**src/rtl/pr3_pkg.sv**
```systemverilog
// -----------------------------------------------------------------------------
// pr3_pkg
// Shared definitions for the adc_conditioner front end.
//   FREQ       run rate in Hz; TICKS_DEF is the clk20 cycle count per run
//   WIDTH_DEF  default sample width (signed)
//   FFT_DEF    default log2 of the capture window length
//   acc_width  ACCW = WIDTH + FFT: accumulator width that cannot overflow
//              over one capture window
//   sat        clamps a signed value to the range of a w-bit signed number
// -----------------------------------------------------------------------------
package pr3_pkg;

  localparam int FREQ      = 5000;
  localparam int TICKS_DEF = 20480000 / FREQ;
  localparam int WIDTH_DEF = 14;
  localparam int FFT_DEF   = 11;

  function automatic int acc_width(input int w, input int fft);
    return w + fft;
  endfunction

  // Used for WIDTH+1 -> WIDTH. The argument is carried in 32 bits so one
  // function serves every parameterisation.
  function automatic logic signed [31:0] sat(input logic signed [31:0] x,
                                             input int w);
    logic signed [31:0] hi;
    logic signed [31:0] lo;
    hi = (32'sd1 <<< (w - 1)) - 32'sd1;
    lo = -(32'sd1 <<< (w - 1));
    if (x > hi) return hi;
    if (x < lo) return lo;
    return x;
  endfunction

endpackage

```
**src/rtl/adc_conditioner_dc_channel.sv**
```systemverilog
// -----------------------------------------------------------------------------
// dc_channel
// One antenna: measures the mean over the capture window, then subtracts the
// previous run's mean from every sample, saturates, and tracks clipping.
//   clk20   in   sample clock
//   reset   in   synchronous, active-high
//   sample  in   stage-1 registered raw sample
//   dc_en   in   1: subtract offset, 0: pass raw
//   first   in   sample is n==0 of a run
//   last    in   sample is n==2**FFT-1 (end of capture window)
//   data    out  conditioned sample (registered)
//   clip    out  sticky clip flag of the previous run, updated on first
// -----------------------------------------------------------------------------
module dc_channel
  import pr3_pkg::*;
#(
  parameter int WIDTH = WIDTH_DEF,
  parameter int FFT   = FFT_DEF
) (
  input  logic                    clk20,
  input  logic                    reset,
  input  logic signed [WIDTH-1:0] sample,
  input  logic                    dc_en,
  input  logic                    first,
  input  logic                    last,
  output logic signed [WIDTH-1:0] data,
  output logic                    clip
);

  localparam int ACCW = acc_width(WIDTH, FFT);

  logic signed [ACCW-1:0]  r_acc;
  logic signed [WIDTH-1:0] r_offset_next;
  logic signed [WIDTH-1:0] r_offset_act;
  logic signed [WIDTH-1:0] r_data;
  logic                    r_sticky;
  logic                    r_clip;

  logic signed [ACCW-1:0]  w_acc_base;
  logic signed [ACCW-1:0]  w_sum;
  logic signed [WIDTH-1:0] w_offset;
  logic signed [WIDTH:0]   w_off_eff;
  logic signed [WIDTH:0]   w_diff;
  logic signed [31:0]      w_sat;
  logic                    w_raw_ext;
  logic                    w_clip_now;

  always_comb begin
    w_acc_base = first ? '0 : r_acc;
    w_sum      = w_acc_base + ACCW'(sample);
    // On sample 0 the offset being promoted is used directly, so the new
    // offset is effective on that very sample even when the window's last
    // sample was the previous cycle.
    w_offset   = first ? r_offset_next : r_offset_act;
    w_off_eff  = dc_en ? (WIDTH+1)'(w_offset) : '0;
    w_diff     = (WIDTH+1)'(sample) - w_off_eff;
    w_sat      = sat(32'(w_diff), WIDTH);
    w_raw_ext  = (sample == {1'b1, {(WIDTH-1){1'b0}}}) ||
                 (sample == {1'b0, {(WIDTH-1){1'b1}}});
    w_clip_now = (w_sat != 32'(w_diff)) || w_raw_ext;
  end

  always_ff @(posedge clk20) begin
    if (reset) begin
      r_acc         <= '0;
      r_offset_next <= '0;
      r_offset_act  <= '0;
      r_data        <= '0;
      r_sticky      <= 1'b0;
      r_clip        <= 1'b0;
    end else begin
      // Keeps summing past the window; only the value at 'last' is used and
      // the accumulator restarts on 'first'.
      r_acc <= w_sum;
      if (last) r_offset_next <= WIDTH'(w_sum >>> FFT);
      if (first) begin
        r_offset_act <= r_offset_next;
        r_clip       <= r_sticky;
      end
      r_sticky <= (first ? 1'b0 : r_sticky) | w_clip_now;
      r_data   <= WIDTH'(w_sat);
    end
  end

  assign data = r_data;
  assign clip = r_clip;

endmodule

```
**src/rtl/adc_conditioner.sv**
```systemverilog
// -----------------------------------------------------------------------------
// adc_conditioner
// Sample-domain front end: per-antenna DC removal with saturation, per-run
// clip flags, run-start strobe and run number.
//   clk20         in   20.48 MHz sample clock
//   reset         in   synchronous, active-high
//   sink          in   NSINK raw samples, one per cycle
//   dc_en         in   1: subtract offset, 0: pass raw (offsets still measured)
//   source_start  out  one-cycle pulse aligned with sample 0 of a run
//   source_data   out  NSINK conditioned samples (2-cycle latency)
//   source_clip   out  per-antenna clip flags of the previous run
//   source_run    out  run number, 0 at the first start after reset
// -----------------------------------------------------------------------------
module adc_conditioner
  import pr3_pkg::*;
#(
  parameter int NSINK = 3,
  parameter int WIDTH = WIDTH_DEF,
  parameter int FFT   = FFT_DEF,
  parameter int TICKS = TICKS_DEF
) (
  input  logic                    clk20,
  input  logic                    reset,
  input  logic signed [WIDTH-1:0] sink [0:NSINK-1],
  input  logic                    dc_en,
  output logic                    source_start,
  output logic signed [WIDTH-1:0] source_data [0:NSINK-1],
  output logic [NSINK-1:0]        source_clip,
  output logic [15:0]             source_run
);

  localparam int CW  = (TICKS > 1) ? $clog2(TICKS) : 1;
  localparam int WIN = 2 ** FFT;

  if (TICKS < WIN || TICKS > 65536) begin : g_bad_ticks
    $error("adc_conditioner: TICKS must lie in [2**FFT, 2**16]");
  end

  logic [CW-1:0]           r_cnt;
  logic [CW-1:0]           r_cnt_s1;
  logic                    r_vld_s1;
  logic                    r_dc_en_s1;
  logic signed [WIDTH-1:0] r_sink_s1 [0:NSINK-1];
  logic                    r_start;
  logic                    r_started;
  logic [15:0]             r_run;

  logic                    w_first;
  logic                    w_last;
  logic [NSINK-1:0]        w_clip;

  // Stage 1. r_vld_s1 masks the reset-cleared contents of the stage so that
  // no start is generated in the first cycle after reset.
  always_ff @(posedge clk20) begin
    if (reset) begin
      r_cnt      <= '0;
      r_cnt_s1   <= '0;
      r_vld_s1   <= 1'b0;
      r_dc_en_s1 <= 1'b0;
      for (int i = 0; i < NSINK; i++) r_sink_s1[i] <= '0;
    end else begin
      r_cnt      <= (r_cnt == CW'(TICKS - 1)) ? '0 : r_cnt + CW'(1);
      r_cnt_s1   <= r_cnt;
      r_vld_s1   <= 1'b1;
      r_dc_en_s1 <= dc_en;
      for (int i = 0; i < NSINK; i++) r_sink_s1[i] <= sink[i];
    end
  end

  assign w_first = r_vld_s1 && (r_cnt_s1 == '0);
  assign w_last  = r_vld_s1 && (r_cnt_s1 == CW'(WIN - 1));

  always_ff @(posedge clk20) begin
    if (reset) begin
      r_start   <= 1'b0;
      r_started <= 1'b0;
      r_run     <= '0;
    end else begin
      r_start <= w_first;
      if (w_first) begin
        r_run     <= r_started ? r_run + 16'd1 : 16'd0;
        r_started <= 1'b1;
      end
    end
  end

  for (genvar g = 0; g < NSINK; g++) begin : g_ch
    dc_channel #(
      .WIDTH (WIDTH),
      .FFT   (FFT)
    ) u_ch (
      .clk20  (clk20),
      .reset  (reset),
      .sample (r_sink_s1[g]),
      .dc_en  (r_dc_en_s1),
      .first  (w_first),
      .last   (w_last),
      .data   (source_data[g]),
      .clip   (w_clip[g])
    );
  end

  assign source_start = r_start;
  assign source_clip  = w_clip;
  assign source_run   = r_run;

endmodule

```
**config.mk**
```make
export PLATFORM = asap7
export DESIGN_NAME = adc_conditioner
export DESIGN_NICKNAME = d
export VERILOG_FILES = /design/src/rtl/pr3_pkg.sv /design/src/rtl/adc_conditioner_dc_channel.sv /design/src/rtl/adc_conditioner.sv
export SDC_FILE = /design/constraint.sdc
export NUM_CORES = 1
export LEC_CHECK = 0
export BUFFER_PORTS_ARGS = -buffer_cell BUFx4_ASAP7_75t_R
export CAP_MARGIN = 30
export CORE_UTILIZATION = 56
export CORNER = TC
export DETAILED_ROUTE_END_ITERATION = 7
export PLACE_DENSITY = 0.79
export SKIP_CTS_REPAIR_TIMING = 1
export SLEW_MARGIN = 25
export SYNTH_ARGS = -nofsm -noshare
export SYNTH_HDL_FRONTEND = slang
export SYNTH_HIERARCHICAL = 1
export SYNTH_MINIMUM_KEEP_SIZE = 0
export SYNTH_SLANG_ARGS = --single-unit
```
**constraint.sdc**
```tcl
# times in ps, capacitances in fF
create_clock -name clk20 -period 750 [get_ports clk20]
set_input_delay 75 -clock clk20 [delete_from_list [all_inputs] [get_ports clk20]]
set_output_delay 75 -clock clk20 [all_outputs]
set_load 0.5 [all_outputs]
```
# Word level (Yosys, flattened, before mapping)
# Memory sizes are Yosys's and may differ from the RTL's.
# Cells that the tools add are included.
totals:
  latchBits: 0
  inputBits: 45
  register_bits: 251
  romBits: 0
  output_inout_bits: 62
  memories: 1
  ramBits: 42
  elab_cells: 107
classes:
  addsub: 8
  bitwise_logic: 6
  muxes: 40
  mul: 0
  eq_ne: 11
  div: 0
  reduce_logical: 10
  n_lt_le_gt_ge: 6
  n_shift: 0
memory_table:
  columns: ["name", "depth", "word_bits", "rd", "rd_ports_with_merged_regs", "write_ports", "line_no", "rtl"]
  rows:
  - ["r_sink_s1", 3, 14, 3, 0, 3, "adc_conditioner.sv:43", "logic signed [WIDTH-1:0] r_sink_s1 [0:NSINK-1];"]
ops:
  columns: ["operator", "n"]
  rows:
  - ["32-bit two-way mux", 12]
  - ["32-bit by 15-bit inequality test with 1-bit output", 3]
  - ["14-bit two-way mux", 6]
  - ["25-bit by 14-bit adder with 25-bit output", 3]
  - ["25-bit two-way mux", 3]
  - ["15-bit by 14-bit greater-than comparator with 1-bit output, second input constant", 3]
  - ["15-bit by 14-bit < comparator with 1-bit output, second input constant", 3]
  - ["15-bit two-way mux", 3]
  - ["14-bit by 15-bit subtractor with 15-bit output", 3]
  - ["14-bit by 13-bit == test with 1-bit output, second input constant", 3]
  - ["14-bit == test, second input constant", 3]
  - ["16-bit by 1-bit adder with 16-bit output, second input constant", 1]
  - ["16-bit two-way mux", 1]
  - ["1-bit two-way mux", 15]
  - ["12-bit by 1-bit adder with 12-bit output, second input constant", 1]
  - ["12-bit by 11-bit == test with 1-bit output, second input constant", 1]
  - ["12-bit == test, second input constant", 1]
  - ["12-bit zero test", 1]
  - ["1-bit logical OR", 6]
  - ["1-bit OR", 6]
  - ["1-bit logical AND", 2]
  - ["2-bit OR reduction", 1]

# Longest topological paths before layout
logic_depth:
  depth_word: 13
  mapped_depth: 23
  depth_no_buf: 19

# Modules after synthesis
# Netlist, hierarchy kept.
modules_own_cells:
  columns: ["module", "cells_each", "area_per_inst_um2", "instances"]
  rows:
  - ["dc_channel", 672, 81.779, 3]
  - ["adc_conditioner", 330, 45.008, 1]

# Least setup slack after synthesis
# No wires, ideal clock.
synth_timing:
  kind: "flip-flop to flip-flop"
  from: "register r_cnt_s1[6]"
  to: "register g_ch[0].u_ch.r_data[12]"
  path_slack_ps: -3.4
  stages_incl_launch_ff: 21
  period_less_slack_ps: 753.4
  setup_time_ps: 6.3
  arrival_time_ps: 747.1
  path_cell_list: "DFFHQNx1 -> AND4x1 -> AND3x1 -> NAND2x1 -> INVx2 -> BUFx6f -> BUFx12f -> NAND2x1 -> OA211x2 -> XNOR2x1 -> OR4x1 -> OA211x2 -> OA21x2 -> AO21x1 -> AO32x1 -> OA211x2 -> FAx1 -> OA21x2 -> BUFx2 -> AO21x1 -> OR3x1"
synth_between:
  elab_chain_cells: 10
  word_cells_on_any_way: 13
  classes_between: "1 x add/sub; 2 x order compare; 8 x mux; 2 x reduce/logical"
synth_rtl:
  columns: ["element", "line_no", "rtl"]
  rows:
  - ["from (decl)", "adc_conditioner.sv:40", "logic [CW-1:0] r_cnt_s1;"]
  - ["from (signal assigned)", "adc_conditioner.sv:63", "r_cnt_s1 <= r_cnt;"]
  - ["12-bit zero test (*)", "adc_conditioner.sv:70", "assign w_first = r_vld_s1 && (r_cnt_s1 == '0);"]
  - ["1-bit logical AND (*)", "adc_conditioner.sv:70", null]
  - ["net w_first", "adc_conditioner.sv:48", "logic w_first;"]
  - ["14-bit two-way mux (*)", "adc_conditioner_dc_channel.sv:54", "w_offset = first ? r_offset_next : r_offset_act;"]
  - ["15-bit two-way mux (*)", "adc_conditioner_dc_channel.sv:55", "w_off_eff = dc_en ? (WIDTH+1)'(w_offset) : '0;"]
  - ["14-bit by 15-bit subtractor with 15-bit output (*)", "adc_conditioner_dc_channel.sv:56", "w_diff = (WIDTH+1)'(sample) - w_off_eff;"]
  - ["15-bit by 14-bit < comparator with 1-bit output", "pr3_pkg.sv:31", "if (x < lo) return lo;"]
  - ["1-bit two-way mux (2 in series)", "pr3_pkg.sv:31", null]
  - ["32-bit two-way mux", "pr3_pkg.sv:32", "return x;"]
  - ["32-bit two-way mux (*)", "pr3_pkg.sv:31", null]
  - ["to (signal assigned)", "adc_conditioner_dc_channel.sv:81", "r_data <= WIDTH'(w_sat);"]
  - ["to (decl)", "adc_conditioner_dc_channel.sv:35", "logic signed [WIDTH-1:0] r_data;"]
# The timed path passes the listed nets; every way through them passes the cells marked *. The select of a mux whose other input is x is not followed.
# A chain may end at the register's enable or synchronous reset.

# Worst setup path after layout
# Ends and elaborated chain as after synthesis.

==> flow_summary.json <==
{
  "max_freq_mhz": 1380,
  "grt_max_degree": 54,
  "dr_wl_m4_um": 493,
  "ios": 107,
  "fin_skew_ps": 9.48,
  "critPathKind": "register to register",
  "final_common_cell": "DFFHQNx1",
  "finalWirelength_mm": 5.69,
  "finalSetupViolCount": 0,
  "leakagePower_nw": 275,
  "synth_cell_types": 41,
  "cts.sinks": 293,
  "grt_usage": 0.109,
  "clk_pin_slew_ps": 17,
  "async_flop_share": 0,
  "wl_per_cell_um": 2.22,
  "wl_m2_mm": 2.15,
  "p_per_area_nw_per_um2": 4220,
  "final_hold_viol_count": 0,
  "dr.pass1.iters": 4,
  "power_mw": 1.30,
  "dp.cells": 2523,
  "die-area_um2": 614,
  "rsz0062_at_grt": "no",
  "layout-drive-gt1-share": 0.367,
  "die_w_um": 24.8,
  "period_share": 0.966,
  "synth_nets": 2400,
  "clk_path_buf_depth": 3,
  "cts_tree": "built",
  "core_area_um2": 516,
  "drt_iter0_drc": 472,
  "clk_latency_ps": 90,
  "path_cells": "AND4x1 -> AND3x1 -> NAND2x2 -> INVx8 -> BUFx12f -> BUFx6f -> NAND2x1 -> OA211x2 -> AO22x1 -> AO31x2 -> OA211x2 -> OA21x2 -> AO21x1 -> AO32x1 -> OA211x2 -> FAx1 -> BUFx3 -> NAND2x1 -> NOR2x2 -> AO21x1 -> OR3x1",
  "syn_inst": 2346,
  "slew_headroom": 0.352,
  "cap_violations": 0,
  "reg2reg_depth": 21,
  "final_cell_mix": "DFFHQNx1, INVx1, AND2x2",
  "holdPathStages": 2,
  "port_buffers": 106,
  "worstReg2RegEnd": "g_ch[0].u_ch/data[12]",
  "yosysWarnings": 36,
  "start_util": 0.563,
  "area.sequential_um2": 85.4,
  "cts_root_buf": "BUFx8",
  "hp-class": "input port to register",
  "drc": 0,
  "dieHeight_um": 24.8,
  "final_antenna_net_count": 0,
  "r2r_slack_ps": 26,
  "instances_no_fill": 2567,
  "htree_levels": 1,
  "crit_path_end_kind": "register",
  "highest_layer": "M5",
  "fillCellCount": 2617,
  "m3_length_mm": 2.93,
  "cp.arrival_ps": 806,
  "synth_ff_type": "DFFHQNx1",
  "regToRegStartpoint": "r_cnt_s1[6]",
  "diodes": 0,
  "finalNetCount": 2441,
  "ir_drop_mv": 1.73,
  "outcome": "complete, no violations",
  "cp_slowest_cell": "DFFHQNx1",
  "worst_pin_slew_ps": 207,
  "gp_routability_congestion": 0.592,
  "crit_required_ps": 832,
  "grt_pass1_wl_mm": 9.04,
  "hold_path_end": "r_sink_s1[0][30]",
  "seq_area_frac_synth": 0.294,
  "max_stage_delay_ps": 54,
  "critPathMostFrequentCell": "OA211x2",
  "syn_area_um2": 290,
  "ys_ff_latch": 293,
  "multi_input_area_um2": 182,
  "fin_crit_ps": 724,
  "cts_buffers": 18,
  "hold_start": "sink[2]",
  "slew_viol_final": 0,
  "postLayoutCoreUtil": 0.597,
  "syn2layout_area_growth_pct": 6.03,
  "grt-ovfl-total": 0,
  "critPathTopFamily": "compound AO/OA/AOI/OAI gates",
  "vias_per_cell": 7.95,
  "cp-start-kind": "register",
  "cp_num_buf_inv": 4,
  "grt_pass1_vias": 18600,
  "num_vias": 20400,
  "synth_area_per_cell_um2": 0.124,
  "row_count": 84,
  "dp_hpwl_mm": 4.26,
  "crit_fanout": 37
}
[how the worst max path moves through the flow]
stage / startpoint / endpoint / slack (ps) / cells after the start
2_1_floorplan: r_cnt_s1[6] / g_ch[0].u_ch/data[11] / 3 / 21
4_1_cts: r_cnt_s1[1] / g_ch[2].u_ch/data[11] / -33 / 19
3_5_place_dp: r_cnt_s1[6] / g_ch[2].u_ch/data[11] / -26 / 19
3_3_place_gp: r_cnt_s1[6] / g_ch[2].u_ch/data[11] / -8 / 19
5_1_grt: r_cnt_s1[6] / g_ch[0].u_ch/data[12] / 1 / 21
6_report: r_cnt_s1[6] / g_ch[0].u_ch/data[12] / 26 / 21
[per-layer routing]
| layer | track usage | vias up |
|---|---|---|
| M2 | 0.254 | 11100 |
| M1 | - | 8049 |
| M4 | 0.0167 | 115 |
| M3 | 0.237 | 1096 |
| M7 | 0 | - |
| M6 | 0 | 0 |
| M5 | 0.0180 | 0 |
[logic make-up after synthesis]
| family | synth area share |
|---|---|
| and+or+nand+nor | 0.262 |
| AOI/OAI and AO/OA | 0.256 |
| buffers and inverters | 0.0809 |
| DFF | 0.294 |
| xor gates and xnor gates | 0.0870 |
| adders and majority gates | 0.0199 |
[cells in the mapped netlist, types with 24 or more instances]
master | number | area (um^2)
AND4x1 | 40 | 4.08
NAND2x1 | 142 | 12.4
AND2x2 | 212 | 18.5
OR3x1 | 83 | 7.26
BUFx2 | 123 | 8.97
INVx1 | 273 | 11.9
OA211x2 | 82 | 9.56
AO21x1 | 136 | 11.9
OR4x1 | 50 | 5.10
DFFHQNx1 | 293 | 85.4
OR2x2 | 51 | 4.46
XNOR2x2 | 126 | 20.2
AOI21x1 | 90 | 10.5
XOR2x2 | 25 | 4.01
AND3x1 | 94 | 8.22
AOI211x1 | 24 | 4.20
OA21x2 | 97 | 9.90
OAI21x1 | 43 | 5.02
NOR2x1 | 121 | 10.6
MAJx2 | 30 | 3.94
[state kept, by name, indices dropped and copies added, names as in the netlist, 12 cells and up]
register                 count
g_ch.u_ch/r_acc             75
g_ch.u_ch/data              42
g_ch.u_ch/r_offset_act      42
g_ch.u_ch/r_offset_next     42
r_sink_s1                   42
source_run                  16
r_cnt                       12
r_cnt_s1                    12
[area by class of cell]
| type | count | share of cell area |
|---|---|---|
| Sequential cell | 293 | 0.278 |
| Inverter | 274 | 0.0394 |
| Clock inverter | 6 | 0.00152 |
| Clock buffer | 26 | 0.0226 |
| Timing Repair Buffer | 159 | 0.0532 |
| Tap cell | 168 | 0.0159 |
| Multi-Input combinational cell | 1641 | 0.590 |
[through the flow]
stage          setup TNS (ps)  cell area [um^2]  hold WS, ps  setup slack [ps]
3_3_place_gp            -12.2               299         61.5             -8.08
6_report                    0               308         10.7              25.7
5_1_grt                     0               308         5.11              1.24
4_1_cts                  -101               306         5.51             -32.6
2_1_floorplan               0               290         58.4              3.24
3_5_place_dp            -71.7               299         61.9             -26.0
[power breakdown]
group / leakage (nW) / internal, mW / switching, mW
logic: 198 / 0.198 / 0.187
clock network: 11.3 / 0.198 / 0.167
registers: 65.7 / 0.518 / 0.0312
total: 275 / 0.914 / 0.385
Power figures use the tool's default switching activity.
